===== config.mk =====
export PLATFORM = ihp-sg13g2
export DESIGN_NAME = alu_issue_ctrl_flat
export DESIGN_NICKNAME = d
export VERILOG_FILES = /design/src/rtl/alu_pkg.sv /design/src/rtl/alu_issue_ctrl_if.sv /design/src/rtl/alu_wait_cnt.sv /design/src/rtl/alu_issue_ctrl.sv /design/src/flat_wrapper.sv
export SDC_FILE = /design/constraint.sdc
export NUM_CORES = 1
export LEC_CHECK = 0
export BUFFER_PORTS_ARGS = -buffer_cell sg13g2_buf_2
export CAP_MARGIN = 20
export CORE_MARGIN = 24
export CORE_UTILIZATION = 55
export DETAILED_ROUTE_END_ITERATION = 10
export MAX_ROUTING_LAYER = Metal4
export PLACE_DENSITY = 0.86
export SLEW_MARGIN = 25
export SYNTH_ARGS = -nofsm -noshare
export SYNTH_HDL_FRONTEND = slang
export SYNTH_SLANG_ARGS = --single-unit

===== constraint.sdc =====
create_clock -name clk -period 2.85 [get_ports clk]
set_clock_uncertainty 0.05 [all_clocks]
set_input_delay 0.57 -clock clk [delete_from_list [all_inputs] [get_ports clk]]
set_output_delay 0.57 -clock clk [all_outputs]
set_load 0.1 [all_outputs]

===== src/rtl/alu_pkg.sv =====
// rtl/alu_pkg.sv - shared opcodes, controller states and defaults for the ALU issue path
package alu_pkg;

    typedef enum logic [2:0] {
        OP_AND = 3'd0,
        OP_OR  = 3'd1,
        OP_XOR = 3'd2,
        OP_NOT = 3'd3,
        OP_ADD = 3'd4,
        OP_SUB = 3'd5,
        OP_MUL = 3'd6,
        OP_DIV = 3'd7
    } alu_op_e;

    typedef enum logic [1:0] {
        ST_IDLE  = 2'd0,
        ST_ISSUE = 2'd1,
        ST_WAIT  = 2'd2,
        ST_RESP  = 2'd3
    } ctrl_state_e;

    localparam int FIXED_LAT_DEF = 1;
    localparam int TIMEOUT_DEF   = 32;

    function automatic logic is_multicycle(input logic [2:0] op);
        return (op == OP_MUL) || (op == OP_DIV);
    endfunction

endpackage


===== src/rtl/alu_issue_ctrl_if.sv =====
// rtl/alu_issue_ctrl_if.sv - request, unit-bank and response signals of the ALU issue controller
interface alu_issue_ctrl_if;

    logic        req_valid;
    logic        req_ready;
    logic [2:0]  req_op;
    logic [7:0]  req_a;
    logic [7:0]  req_b;

    logic        start;
    logic [2:0]  op_sel;
    logic [7:0]  a_out;
    logic [7:0]  b_out;
    logic [15:0] unit_res;
    logic        unit_done;

    logic        rsp_valid;
    logic        rsp_ready;
    logic [15:0] rsp_res;
    logic        rsp_err;
    logic        busy;

    modport master (
        input  req_valid, req_op, req_a, req_b, unit_res, unit_done, rsp_ready,
        output req_ready, start, op_sel, a_out, b_out, rsp_valid, rsp_res, rsp_err, busy
    );

    modport slave (
        output req_valid, req_op, req_a, req_b, unit_res, unit_done, rsp_ready,
        input  req_ready, start, op_sel, a_out, b_out, rsp_valid, rsp_res, rsp_err, busy
    );

endinterface


===== src/rtl/alu_wait_cnt.sv =====
// rtl/alu_wait_cnt.sv - clearable saturating cycle counter with a reach-terminal flag
module alu_wait_cnt #(
    parameter int MAX = 32,
    parameter int W   = $clog2(MAX + 1)
) (
    input  logic         clk,
    input  logic         rst,
    input  logic         i_clr,
    input  logic         i_en,
    output logic [W-1:0] o_cnt,
    output logic         o_hit
);

    logic [W-1:0] r_cnt;

    always_ff @(posedge clk) begin
        if (rst) begin
            r_cnt <= '0;
        end else if (i_clr) begin
            r_cnt <= '0;
        end else if (i_en && (r_cnt != W'(MAX))) begin
            r_cnt <= r_cnt + 1'b1;
        end
    end

    // High in the enabled cycle whose increment brings the count to MAX (or once saturated).
    assign o_hit = i_en && (r_cnt >= W'(MAX - 1));
    assign o_cnt = r_cnt;

endmodule


===== src/rtl/alu_issue_ctrl.sv =====
// rtl/alu_issue_ctrl.sv - accepts one ALU op, pulses start to the unit bank and returns the captured result
module alu_issue_ctrl
    import alu_pkg::*;
#(
    parameter int FIXED_LAT = FIXED_LAT_DEF,
    parameter int TIMEOUT   = TIMEOUT_DEF
) (
    input  logic             clk,
    input  logic             rst,
    alu_issue_ctrl_if.master bus
);

    localparam int CW = $clog2(TIMEOUT + 1);

    ctrl_state_e   r_state;
    ctrl_state_e   w_state_next;

    logic [2:0]    r_op;
    logic [7:0]    r_a;
    logic [7:0]    r_b;
    logic [15:0]   r_res;
    logic          r_err;

    logic          w_accept;
    logic          w_cnt_clr;
    logic          w_cnt_en;
    logic          w_cap_ok;
    logic          w_cap_err;
    logic [CW-1:0] w_cnt;
    logic          w_cnt_hit;

    alu_wait_cnt #(
        .MAX (TIMEOUT)
    ) u_wait_cnt (
        .clk   (clk),
        .rst   (rst),
        .i_clr (w_cnt_clr),
        .i_en  (w_cnt_en),
        .o_cnt (w_cnt),
        .o_hit (w_cnt_hit)
    );

    always_ff @(posedge clk) begin
        if (rst) begin
            r_state <= ST_IDLE;
        end else begin
            r_state <= w_state_next;
        end
    end

    always_comb begin
        w_state_next = r_state;
        w_accept     = 1'b0;
        w_cnt_clr    = 1'b0;
        w_cnt_en     = 1'b0;
        w_cap_ok     = 1'b0;
        w_cap_err    = 1'b0;
        case (r_state)
            ST_IDLE: begin
                if (bus.req_valid) begin
                    w_accept     = 1'b1;
                    w_state_next = ST_ISSUE;
                end
            end
            ST_ISSUE: begin
                w_cnt_clr    = 1'b1;
                w_state_next = ST_WAIT;
            end
            ST_WAIT: begin
                w_cnt_en = 1'b1;
                if (is_multicycle(r_op)) begin
                    // done is checked first so it wins over a coincident timeout
                    if (bus.unit_done) begin
                        w_cap_ok     = 1'b1;
                        w_state_next = ST_RESP;
                    end else if (w_cnt_hit) begin
                        w_cap_err    = 1'b1;
                        w_state_next = ST_RESP;
                    end
                end else if (w_cnt == CW'(FIXED_LAT - 1)) begin
                    w_cap_ok     = 1'b1;
                    w_state_next = ST_RESP;
                end
            end
            ST_RESP: begin
                if (bus.rsp_ready) begin
                    w_state_next = ST_IDLE;
                end
            end
            default: begin
                w_state_next = ST_IDLE;
            end
        endcase
    end

    always_ff @(posedge clk) begin
        if (rst) begin
            r_op  <= '0;
            r_a   <= '0;
            r_b   <= '0;
            r_res <= '0;
            r_err <= 1'b0;
        end else begin
            if (w_accept) begin
                r_op <= bus.req_op;
                r_a  <= bus.req_a;
                r_b  <= bus.req_b;
            end
            if (w_cap_ok) begin
                r_res <= bus.unit_res;
                r_err <= 1'b0;
            end else if (w_cap_err) begin
                r_res <= '0;
                r_err <= 1'b1;
            end
        end
    end

    assign bus.req_ready = (r_state == ST_IDLE);
    assign bus.busy      = (r_state != ST_IDLE);
    assign bus.start     = (r_state == ST_ISSUE);
    assign bus.rsp_valid = (r_state == ST_RESP);
    assign bus.op_sel    = r_op;
    assign bus.a_out     = r_a;
    assign bus.b_out     = r_b;
    assign bus.rsp_res   = r_res;
    assign bus.rsp_err   = r_err;

endmodule


===== src/flat_wrapper.sv =====
// flat-port wrapper written by rule: the top's interface ports become plain ports
module alu_issue_ctrl_flat import alu_pkg::*;
#(
    parameter int FIXED_LAT = FIXED_LAT_DEF,
    parameter int TIMEOUT   = TIMEOUT_DEF
)
  (clk, rst, bus_req_valid, bus_req_op, bus_req_a, bus_req_b, bus_unit_res, bus_unit_done, bus_rsp_ready, bus_req_ready, bus_start, bus_op_sel, bus_a_out, bus_b_out, bus_rsp_valid, bus_rsp_res, bus_rsp_err, bus_busy);
  alu_issue_ctrl_if bus_i ();
  input  logic clk;
  input  logic rst;
  input wire logic [$bits(bus_i.req_valid)-1:0] bus_req_valid;
  input wire logic [$bits(bus_i.req_op)-1:0] bus_req_op;
  input wire logic [$bits(bus_i.req_a)-1:0] bus_req_a;
  input wire logic [$bits(bus_i.req_b)-1:0] bus_req_b;
  input wire logic [$bits(bus_i.unit_res)-1:0] bus_unit_res;
  input wire logic [$bits(bus_i.unit_done)-1:0] bus_unit_done;
  input wire logic [$bits(bus_i.rsp_ready)-1:0] bus_rsp_ready;
  output wire logic [$bits(bus_i.req_ready)-1:0] bus_req_ready;
  output wire logic [$bits(bus_i.start)-1:0] bus_start;
  output wire logic [$bits(bus_i.op_sel)-1:0] bus_op_sel;
  output wire logic [$bits(bus_i.a_out)-1:0] bus_a_out;
  output wire logic [$bits(bus_i.b_out)-1:0] bus_b_out;
  output wire logic [$bits(bus_i.rsp_valid)-1:0] bus_rsp_valid;
  output wire logic [$bits(bus_i.rsp_res)-1:0] bus_rsp_res;
  output wire logic [$bits(bus_i.rsp_err)-1:0] bus_rsp_err;
  output wire logic [$bits(bus_i.busy)-1:0] bus_busy;
  assign bus_i.req_valid = bus_req_valid;
  assign bus_i.req_op = bus_req_op;
  assign bus_i.req_a = bus_req_a;
  assign bus_i.req_b = bus_req_b;
  assign bus_i.unit_res = bus_unit_res;
  assign bus_i.unit_done = bus_unit_done;
  assign bus_i.rsp_ready = bus_rsp_ready;
  assign bus_req_ready = bus_i.req_ready;
  assign bus_start = bus_i.start;
  assign bus_op_sel = bus_i.op_sel;
  assign bus_a_out = bus_i.a_out;
  assign bus_b_out = bus_i.b_out;
  assign bus_rsp_valid = bus_i.rsp_valid;
  assign bus_rsp_res = bus_i.rsp_res;
  assign bus_rsp_err = bus_i.rsp_err;
  assign bus_busy = bus_i.busy;
  alu_issue_ctrl #(.FIXED_LAT(FIXED_LAT), .TIMEOUT(TIMEOUT)) u_core (.clk(clk), .rst(rst), .bus(bus_i));
endmodule

==> impl_metrics.py, run 1 <==
metrics = {
    "status": {
        "status": "finished clean",
    },
    "min_path": {
        "worstHoldPathType": "reg2reg",
    },
    "clock_network": {
        "clock_latency_ps": 220,
        "cts-htree-levels": 3,
        "clkSinkCount": 44,
        "tritoncts": "built",
        "ctsResizeCount": 0,
        "cts-hold-fix-buffers": 0,
        "clk_pin_slew_ps": 40,
        "cts_setup_buffers": 0,
        "clock_path_buffers": 2,
        "cts_root_buf": "buf_4",
        "cts_buffers": 9,
    },
    "grt": {
        "use_metal4_pct": 0,
        "grt_max_degree": 9,
        "grt_pass1_vias": 2037,
        "antenna_found_initial": 0,
        "grtUsagemetal2_pct": 17.8,
        "gr-total-overflow": 0,
        "grt_first_pass_wirelength_um": 13200,
        "grt_usage_pct": 9.34,
        "grt_busiest_layer": "Metal2",
        "use_metal3_pct": 10.0,
    },
    "drt": {
        "drc": 0,
        "drt-initial-drc-count": 121,
        "wl_per_cell_um": 22.2,
        "ant_nets": 0,
        "vias": 1889,
        "wl_um": 8480,
        "dr.pass1.iters": 4,
        "viasPerCell": 4.95,
    },
    "final_layout": {
        "mostFrequentLayoutCells": "buf_2 (79), nand2_1 (45), dfrbpq_1 (44), tiehi (44), a21oi_1 (27)",
        "diodes": 0,
        "fin_nets": 420,
        "drive_gt1_share_pct": 27.0,
        "utilization_pct": 75.5,
        "area_growth_syn_to_layout_pct": 27.0,
        "layout_commonest_cell": "buf_2",
        "fillerInstances": 313,
        "design_area_sq_um": 5090,
    },
    "pwr": {
        "peakVddDrop_mv": 2.82,
        "powerDensity_nw_per_um2": 287,
        "leakagePower_uw": 0.129,
        "total_power_uw": 1460,
    },
    "placement": {
        "dpl-instance-area_sq_um": 4940,
        "port_buffers": 79,
        "dp_slack_ps": 1120,
        "dp_hpwl_um": 7130,
        "place.gp.congestion": 0.649,
    },
    "synth": {
        "yosysUniqueCellTypes": 28,
        "syn_inst": 242,
        "ys_top_cells_by_area": "dfrbpq_1 (54%), nand2_1 (8.1%), a21oi_1 (6.1%)",
        "syn_area_sq_um": 4010,
        "ys_seq_area_share_pct": 53.7,
        "synth_top_area_share_pct": 53.7,
        "ys_seq_elements": 44,
        "yosys.area.top_type": "dfrbpq_1",
        "syn_area_per_cell_sq_um": 16.6,
        "yosysWarnings": 1,
    },
    "worst_setup_path": {
        "required_ps": 2230,
        "cpMaxStageDelayCell": "buf_2",
        "path_cells": "buf_1 > inv_1 > nor2_1 > buf_2",
        "critPathMaxFanout": 8,
        "path_buf_inv": 3,
        "critPathKind": "reg2out",
        "worstSetupEndpointType": "primary output",
        "critical_path.top_delay_family": "buffers and inverters",
        "crit_arrival_ps": 1010,
        "slowest_delay_ps": 240,
        "start_kind": "register",
        "r2r_slack_ps": 1290,
    },
    "die": {
        "core-area_sq_um": 6740,
        "die_w_um": 133,
        "tap_cells": 0,
        "design.die.area_sq_um": 17800,
        "rows": 21,
        "initial_core_util_pct": 59.5,
        "die_h_um": 133,
        "io_pins": 80,
    },
    "sta": {
        "setup_violations": 0,
        "drv_slew": 0,
        "min_period_ps": 1630,
        "rsz0062_at_grt": "false",
        "fin_ws_ps": 1220,
        "post-route-period-util_pct": 57.3,
        "final-hold-violation-count": 0,
        "drv_fanout": 0,
        "worst_pin_slew_ps": 233,
        "timing.fmax_ghz": 0.613,
        "relSlewSlack_pct": 90.7,
        "setup_tns_ps": 0,
    },
    "flow_run": {
        "cap_violations": 0,
    },
}
## synthesized netlist by cell type
cell type,count
dfrbpq_1,44
tiehi,1
buf_1,5
a22oi_1,2
nor3_1,2
and2_1,6
xor2_1,2
a21o_1,1
inv_1,20
and4_1,1
a21oi_2,13
nor4_2,1
buf_8,1
nand3_1,22
nand2_1,45
nand2_2,1
a21oi_1,27
or2_1,17
a221oi_1,1
buf_16,2
xnor2_1,1
nand2b_1,3
nor2_1,8
buf_2,3
buf_4,5
o21ai_1,2
nor2b_1,5
or4_1,1
## layer usage
| metal | wire length [um] | vias to the layer above |
|---|---|---|
| Metal5 | 0 | - |
| Metal1 | - | 1053 |
| Metal3 | 3490 | 36 |
| Metal4 | 115 | 0 |
| Metal2 | 4880 | 800 |
## worst min-delay path: stages, from the launching register on
cell	delay, ps
dfrbpq_1	180
nand2_1	30
a21oi_1	50
## logic make-up (layout without fill, tap and decap cells)
kind of cell / Yosys count / count (layout) / synth area share, %
buffers and inverters: 36 / 133 / 8.96
other: 1 / 44 / 0.181
AO/OA/AOI/OAI: 46 / 46 / 12.5
AND/OR/NAND/NOR: 112 / 112 / 23.6
flip-flops: 44 / 44 / 53.7
XOR/XNOR: 3 / 3 / 1.09
## power breakdown
group / total (uW) / switching (uW) / internal (uW)
Combinational: 308 / 232 / 75.3
Clock: 254 / 134 / 120
Sequential: 901 / 14.4 / 886
## final timing paths
kind | start | end | depth (start not counted)
setup / recovery | u_core.r_state[0] | bus_start | 4
hold / removal | u_core.bus.a_out[0] | u_core.bus.a_out[0] | 2
setup reg to reg | u_core.u_wait_cnt.o_cnt[1] | u_core.bus.rsp_res[11] | 8
hold reg to reg | u_core.bus.a_out[0] | u_core.bus.a_out[0] | 2
## registers in the layout, indices dropped and copies added (netlist names)
name / count
u_core.bus.a_out: 8
u_core.bus.b_out: 8
u_core.bus.op_sel: 3
u_core.bus.rsp_err: 1
u_core.bus.rsp_res: 16
u_core.r_state: 2
u_core.u_wait_cnt.o_cnt: 6
## cell type report
cell class / count / area, sq um / share of cell area, %
flip-flops and latches: 44 / 2160 / 42.3
multi-input cells: 161 / 1490 / 29.2
repair buffers: 100 / 869 / 17.1
tie cells: 44 / 319 / 6.27
clock buffers: 9 / 131 / 2.56
inverters: 20 / 109 / 2.14
clock inverters: 4 / 21.8 / 0.427
## per-stage QoR
| stage | hold slack [ps] | std cells |
|---|---|---|
| after detailed placement | 239 | 369 |
| final | 249 | 382 |
| after CTS | 251 | 382 |
| after global routing | 273 | 382 |
| after global placement | 232 | 369 |
| after floorplan | 280 | 285 |
Note: power is estimated with default switching activity, not from simulation.
==> inputs of run 2 (changes only) <==
--- a/config.mk
+++ b/config.mk
@@ -5,13 +5,14 @@
 export SDC_FILE = /design/constraint.sdc
 export NUM_CORES = 1
 export LEC_CHECK = 0
+export ABC_AREA = 1
 export BUFFER_PORTS_ARGS = -buffer_cell sg13g2_buf_2
 export CAP_MARGIN = 20
 export CORE_MARGIN = 24
-export CORE_UTILIZATION = 55
+export CORE_UTILIZATION = 46
 export DETAILED_ROUTE_END_ITERATION = 10
 export MAX_ROUTING_LAYER = Metal4
-export PLACE_DENSITY = 0.86
+export PLACE_DENSITY = 0.78
 export SLEW_MARGIN = 25
 export SYNTH_ARGS = -nofsm -noshare
 export SYNTH_HDL_FRONTEND = slang
==> constraint.sdc (replaced) <==
create_clock -name clk -period 1.3 [get_ports clk]
set_clock_uncertainty 0.05 [all_clocks]
set_input_delay 0.26 -clock clk [delete_from_list [all_inputs] [get_ports clk]]
set_output_delay 0.26 -clock clk [all_outputs]
set_load 0.1 [all_outputs]
==> impl_metrics.py, run 2 <==
metrics = {
    "status": {
        "status": "finished clean",
    },
    "placement": {
        "port_buffers": 79,
        "dp_slack_ps": 116,
        "place.gp.congestion": 0.655,
        "dp_hpwl_um": 6880,
    },
    "clock_network": {
        "clock_latency_ps": 220,
        "tritoncts": "built",
        "cts_root_buf": "buf_4",
        "clock_path_buffers": 2,
        "clkSinkCount": 44,
        "clk_pin_slew_ps": 50,
        "cts_setup_buffers": 0,
        "cts-hold-fix-buffers": 0,
        "ctsResizeCount": 0,
        "cts_buffers": 9,
        "cts-htree-levels": 3,
    },
    "worst_setup_path": {
        "worstSetupEndpointType": "register",
        "cpMostUsedCell": "nand2_1",
        "rr_endpoint": "u_core.bus.rsp_res[11]",
        "critPathMaxFanout": 8,
        "slowest_delay_ps": 210,
        "rr_worst_depth": 8,
        "path_cells": "nor2_1 > nand2_1 > o21ai_1 > nand2_2 > inv_4 > buf_2 > nand2_1 > a21oi_1",
        "start_kind": "register",
        "crit_arrival_ps": 1190,
        "cpMaxStageDelayCell": "dfrbpq_1",
        "rr_startpoint": "u_core.u_wait_cnt.o_cnt[4]",
        "critPathKind": "reg2reg",
        "crit_cells": 8,
        "r2r_slack_ps": 150,
        "required_ps": 1340,
        "critical_path.top_delay_family": "simple AND/OR/NAND/NOR gates",
        "path_buf_inv": 2,
    },
    "grt": {
        "antenna_found_initial": 0,
        "grt_first_pass_wirelength_um": 12800,
        "grt_max_degree": 9,
        "grt_pass1_vias": 1978,
        "gr-total-overflow": 0,
        "grt_usage_pct": 8.36,
    },
    "die": {
        "design.die.area_sq_um": 19300,
        "rows": 23,
        "initial_core_util_pct": 48.4,
        "core-area_sq_um": 7890,
        "tap_cells": 0,
        "io_pins": 80,
        "die_w_um": 139,
        "die_h_um": 139,
    },
    "synth": {
        "synthFlopType": "dfrbpq_1",
        "syn_area_per_cell_sq_um": 16.1,
        "ys_seq_area_share_pct": 56.5,
        "yosysUniqueCellTypes": 22,
        "synth_top_area_share_pct": 56.5,
        "syn_inst": 237,
        "synthTopCellsByCount": "dfrbpq_1 (44), inv_1 (35), a21oi_1 (31)",
        "synth-compound-area-share_pct": 16.3,
        "yosysWarnings": 1,
        "yosys.area.top_type": "dfrbpq_1",
        "synthSimpleGateAreaFrac_pct": 17.7,
        "synth_comb_area_leader": "simple AND/OR/NAND/NOR gates",
        "synth_mux_area_share_pct": 0,
        "synth.most_common_cell": "dfrbpq_1",
        "synthXorXnorAreaFrac_pct": 0.380,
        "ys_seq_elements": 44,
        "syn_area_sq_um": 3820,
        "ys_top_cells_by_area": "dfrbpq_1 (56%), a21oi_1 (7.4%), o21ai_1 (5.2%)",
    },
    "pwr": {
        "pwr-share-seq_pct": 53.5,
        "p_int_uw": 2650,
        "total_power_uw": 4010,
        "leakagePower_uw": 0.193,
        "p_clk_share_pct": 14.6,
        "peakVddDrop_mv": 15.6,
        "swShare_pct": 34.0,
        "powerDensity_nw_per_um2": 790,
        "p_comb_share_pct": 31.8,
        "switching_power_uw": 1360,
    },
    "final_layout": {
        "fillerInstances": 448,
        "fin_nets": 420,
        "diodes": 0,
        "area_growth_syn_to_layout_pct": 33.0,
        "largest_reg_flops": 16,
        "layout_commonest_cell": "buf_2",
        "mostFrequentLayoutCells": "buf_2 (82), tiehi (44), dfrbpq_1 (42)",
        "drive_gt1_share_pct": 31.9,
    },
    "sta": {
        "drv_slew": 0,
        "min_period_ps": 1150,
        "post-route-period-util_pct": 88.2,
        "drv_fanout": 0,
        "worst_pin_slew_ps": 229,
        "setup_tns_ps": 0,
        "relSlewSlack_pct": 90.9,
        "rsz0062_at_grt": "false",
        "final-hold-violation-count": 0,
        "fin_ws_ps": 153,
        "setup_violations": 0,
        "timing.fmax_ghz": 0.872,
    },
    "drt": {
        "drt-initial-drc-count": 90,
        "wl_metal3_um": 3410,
        "wl_per_cell_um": 21.3,
        "drt-metal2-wl_um": 4700,
        "wl_um": 8190,
        "route.metal4.wl_um": 89,
        "viasPerCell": 4.84,
        "vias": 1863,
        "dr.pass1.iters": 4,
        "drc": 0,
        "ant_nets": 0,
    },
    "min_path": {
        "hold-path-endpoint": "u_core.bus.rsp_res[9]",
        "worstHoldPathType": "in2reg",
        "min-delay-start": "bus_unit_res[9]",
        "hold_depth": 3,
    },
    "flow_run": {
        "cap_violations": 0,
    },
}
==> run 2: tightest hold or removal path: cells and delay by family <==
kind            cells  cell delay [ps]
compound gates      1               50
simple gates        1               30
buf+inv             1               60
==> run 2: logic make-up after synthesis <==
group | after synthesis
AOI/OAI and AO/OA | 63
other | 1
xor gates and xnor gates | 1
buffers and inverters | 49
DFF | 44
and+or+nand+nor | 79
==> run 2: how the worst max path moves through the flow <==
stage	start	endpoint	slack, ps
after global placement	u_core.u_wait_cnt.o_cnt[0]	u_core.bus.rsp_res[10]	140
final	u_core.u_wait_cnt.o_cnt[4]	u_core.bus.rsp_res[11]	150
after CTS	u_core.u_wait_cnt.o_cnt[0]	u_core.bus.rsp_res[10]	100
after detailed placement	bus_unit_done	u_core.bus.rsp_res[8]	120
after floorplan	u_core.r_state[0]	u_core.r_state[1]	20
after global routing	u_core.r_state[0]	u_core.u_wait_cnt.o_cnt[4]	5
==> run 2: per-layer routing <==
layer	track usage, %	vias up	part of all wire [%]
Metal1	-	1044	-
Metal2	15.9	796	57
Metal3	8.97	23	42
Metal4	0	0	1.1
Metal5	-	-	0
==> run 2: final cells by class <==
type | instances | area [sq um] | share of cell area (%)
sequential | 44 | 2160 | 42.5
multi-input combinational | 143 | 1320 | 26.1
timing repair buffer | 101 | 889 | 17.5
tie | 44 | 319 | 6.29
inverter | 37 | 210 | 4.15
clock buffer | 12 | 152 | 3.00
clock inverter | 4 | 21.8 | 0.429
==> run 2: through the flow <==
step                      hold slack (ps)  instances  area (sq um)  utilization [%]
after floorplan                       233        280          4140                -
after global placement                225        369          4900             62.1
after detailed placement              228        369          4900             62.1
after CTS                             153        385          5070             64.3
after global routing                  140        385          5080             64.4
final                                 161        385          5080             64.4
==> run 2: power by group through the flow <==
stage          Clock, uW  Sequential (uW)  Combinational (uW)
5_1_grt              668             2160                1360
3_3_place_gp           0             2170                1270
4_1_cts              608             2150                1280
3_5_place_dp           0             2170                1280
6_report             587             2150                1280
2_1_floorplan          0             2690                 470
==> inputs of run 3 (changes only) <==
--- a/config.mk
+++ b/config.mk
@@ -13,6 +13,7 @@
 export DETAILED_ROUTE_END_ITERATION = 10
 export MAX_ROUTING_LAYER = Metal4
 export PLACE_DENSITY = 0.78
+export SETUP_SLACK_MARGIN = 0.4
 export SLEW_MARGIN = 25
 export SYNTH_ARGS = -nofsm -noshare
 export SYNTH_HDL_FRONTEND = slang
==> impl_metrics.py, run 3 (synthesized netlist as in run 2, its figures left out) <==
metrics = {
    "status": {
        "status": "finished clean",
    },
    "worst_setup_path": {
        "crit_arrival_ps": 1230,
        "required_ps": 1350,
        "cpMostUsedCell": "buf_1",
        "critPathCapture": "u_core.u_wait_cnt.o_cnt[5]",
        "r2r_slack_ps": 120,
        "slowest_delay_ps": 220,
        "critPathMaxFanout": 3,
        "rr_startpoint": "u_core.u_wait_cnt.o_cnt[1]",
        "rr_endpoint": "u_core.u_wait_cnt.o_cnt[5]",
        "cpMaxStageDelayCell": "dfrbpq_2",
        "worstSetupEndpointType": "register",
        "start_kind": "register",
        "rr_worst_depth": 9,
        "critPathLaunch": "u_core.u_wait_cnt.o_cnt[1]",
        "path_cells": "nand2_2 > nor2b_2 > nand2b_1 > buf_1 > buf_1 > buf_1 > nand2b_1 > xnor2_1 > nor2_1",
        "critPathKind": "reg2reg",
    },
    "grt": {
        "gr-total-overflow": 0,
        "grt_usage_pct": 9.60,
        "grt_max_degree": 9,
        "grt_first_pass_wirelength_um": 14900,
        "grt_pass1_vias": 2212,
        "antenna_found_initial": 0,
    },
    "die": {
        "design.die.area_sq_um": 19300,
        "initial_core_util_pct": 48.4,
        "core-area_sq_um": 7890,
        "die_h_um": 139,
        "die_w_um": 139,
        "io_pins": 80,
        "tap_cells": 0,
        "rows": 23,
    },
    "final_layout": {
        "drive_gt1_share_pct": 54.8,
        "layout_commonest_cell": "buf_8",
        "largest_reg_flops": 16,
        "fillerInstances": 255,
        "area_growth_syn_to_layout_pct": 72.8,
        "diodes": 0,
        "mostFrequentLayoutCells": "buf_8 (49), buf_2 (48), buf_1 (45)",
        "fin_nets": 466,
    },
    "sta": {
        "setup_tns_ps": 0,
        "fin_ws_ps": 120,
        "rsz0062_at_grt": "true",
        "relSlewSlack_pct": 89.6,
        "holdWs_ps": 140,
        "drv_slew": 0,
        "post-route-period-util_pct": 90.8,
        "setup_violations": 0,
        "final-hold-violation-count": 0,
        "timing.fmax_ghz": 0.847,
        "worst_pin_slew_ps": 261,
        "drv_fanout": 0,
        "min_period_ps": 1180,
    },
    "drt": {
        "dr.pass1.iters": 4,
        "ant_nets": 0,
        "wl_um": 11100,
        "viasPerCell": 5.23,
        "wl_metal3_um": 3990,
        "vias": 2255,
        "route.metal4.wl_um": 606,
        "drt-metal2-wl_um": 6540,
        "drc": 0,
        "drt-initial-drc-count": 138,
        "wl_per_cell_um": 25.8,
    },
    "pwr": {
        "peakVddDrop_mv": 7.55,
        "leakagePower_uw": 0.160,
        "powerDensity_nw_per_um2": 725,
    },
    "clock_network": {
        "clock_latency_ps": 220,
        "clk_pin_slew_ps": 60,
        "clock_path_buffers": 2,
        "tritoncts": "built",
        "cts_root_buf": "buf_4",
        "cts-hold-fix-buffers": 0,
        "clkSinkCount": 44,
        "cts_buffers": 9,
        "cts-htree-levels": 3,
    },
    "placement": {
        "place.gp.congestion": 0.633,
        "dp_slack_ps": 69.7,
        "port_buffers": 79,
        "dp_hpwl_um": 6680,
    },
    "min_path": {
        "min-delay-start": "rst",
        "worstHoldPathType": "in2reg",
    },
    "flow_run": {
        "cap_violations": 0,
    },
}
-- run 3: worst max-delay path, delay by kind of cell (launching register included) --
| family | cells | cell delay (ps) |
|---|---|---|
| xor gates and xnor gates | 1 | 120 |
| buffers and inverters | 3 | 220 |
| DFF | 1 | 220 |
| and+or+nand+nor | 5 | 440 |
-- run 3: how the worst min path moves through the flow --
| stage | cells past startpoint | slack [ps] | end |
|---|---|---|---|
| 2_1_floorplan | 2 | 240 | u_core.u_wait_cnt.o_cnt[1] |
| 3_3_place_gp | 2 | 220 | u_core.bus.b_out[6] |
| 3_5_place_dp | 2 | 230 | u_core.bus.b_out[4] |
| 4_1_cts | 2 | 140 | u_core.bus.rsp_res[13] |
| 5_1_grt | 2 | 120 | u_core.bus.rsp_res[13] |
| 6_report | 2 | 140 | u_core.bus.rsp_res[13] |
-- run 3: layout make-up --
class | instances | area, sq um | share of cell area (%)
inverters | 37 | 243 | 3.69
multi-input cells | 143 | 1520 | 23.1
repair buffers | 147 | 2100 | 31.9
tie cells | 44 | 319 | 4.84
clock inverters | 4 | 21.8 | 0.330
clock buffers | 12 | 152 | 2.31
flip-flops and latches | 44 | 2230 | 33.8
-- run 3: power by group --
part	internal (uW)	total (uW)	switching, uW
clock network	290	622	332
logic	781	1930	1150
registers	2110	2230	113
total	3180	4780	1600
-- run 3: through the flow --
step	instances	utilization (%)	power, uW	cell area [sq um]
6_report	431	83.6	4780	6590
5_1_grt	431	83.6	4940	6590
4_1_cts	414	79.0	4550	6230
3_5_place_dp	364	62.4	3470	4920
3_3_place_gp	364	62.4	3440	4920
2_1_floorplan	280	-	3230	4280
-- run 3: metal layers --
layer	part of all wire, %	track usage (%)	up-vias
Metal3	36	9.30	71
Metal2	59	19.1	1042
Metal4	5.4	0.451	0
Metal5	0	-	-
Metal1	-	-	1142
-- run 3: timing repair --
action | in CTS | in global routing
hold endpoints to repair | 0 | 0
resized for setup | 138 | 66
setup buffers | 34 | 17
pin swaps | 29 | 13
setup endpoints to repair | 83 | 81
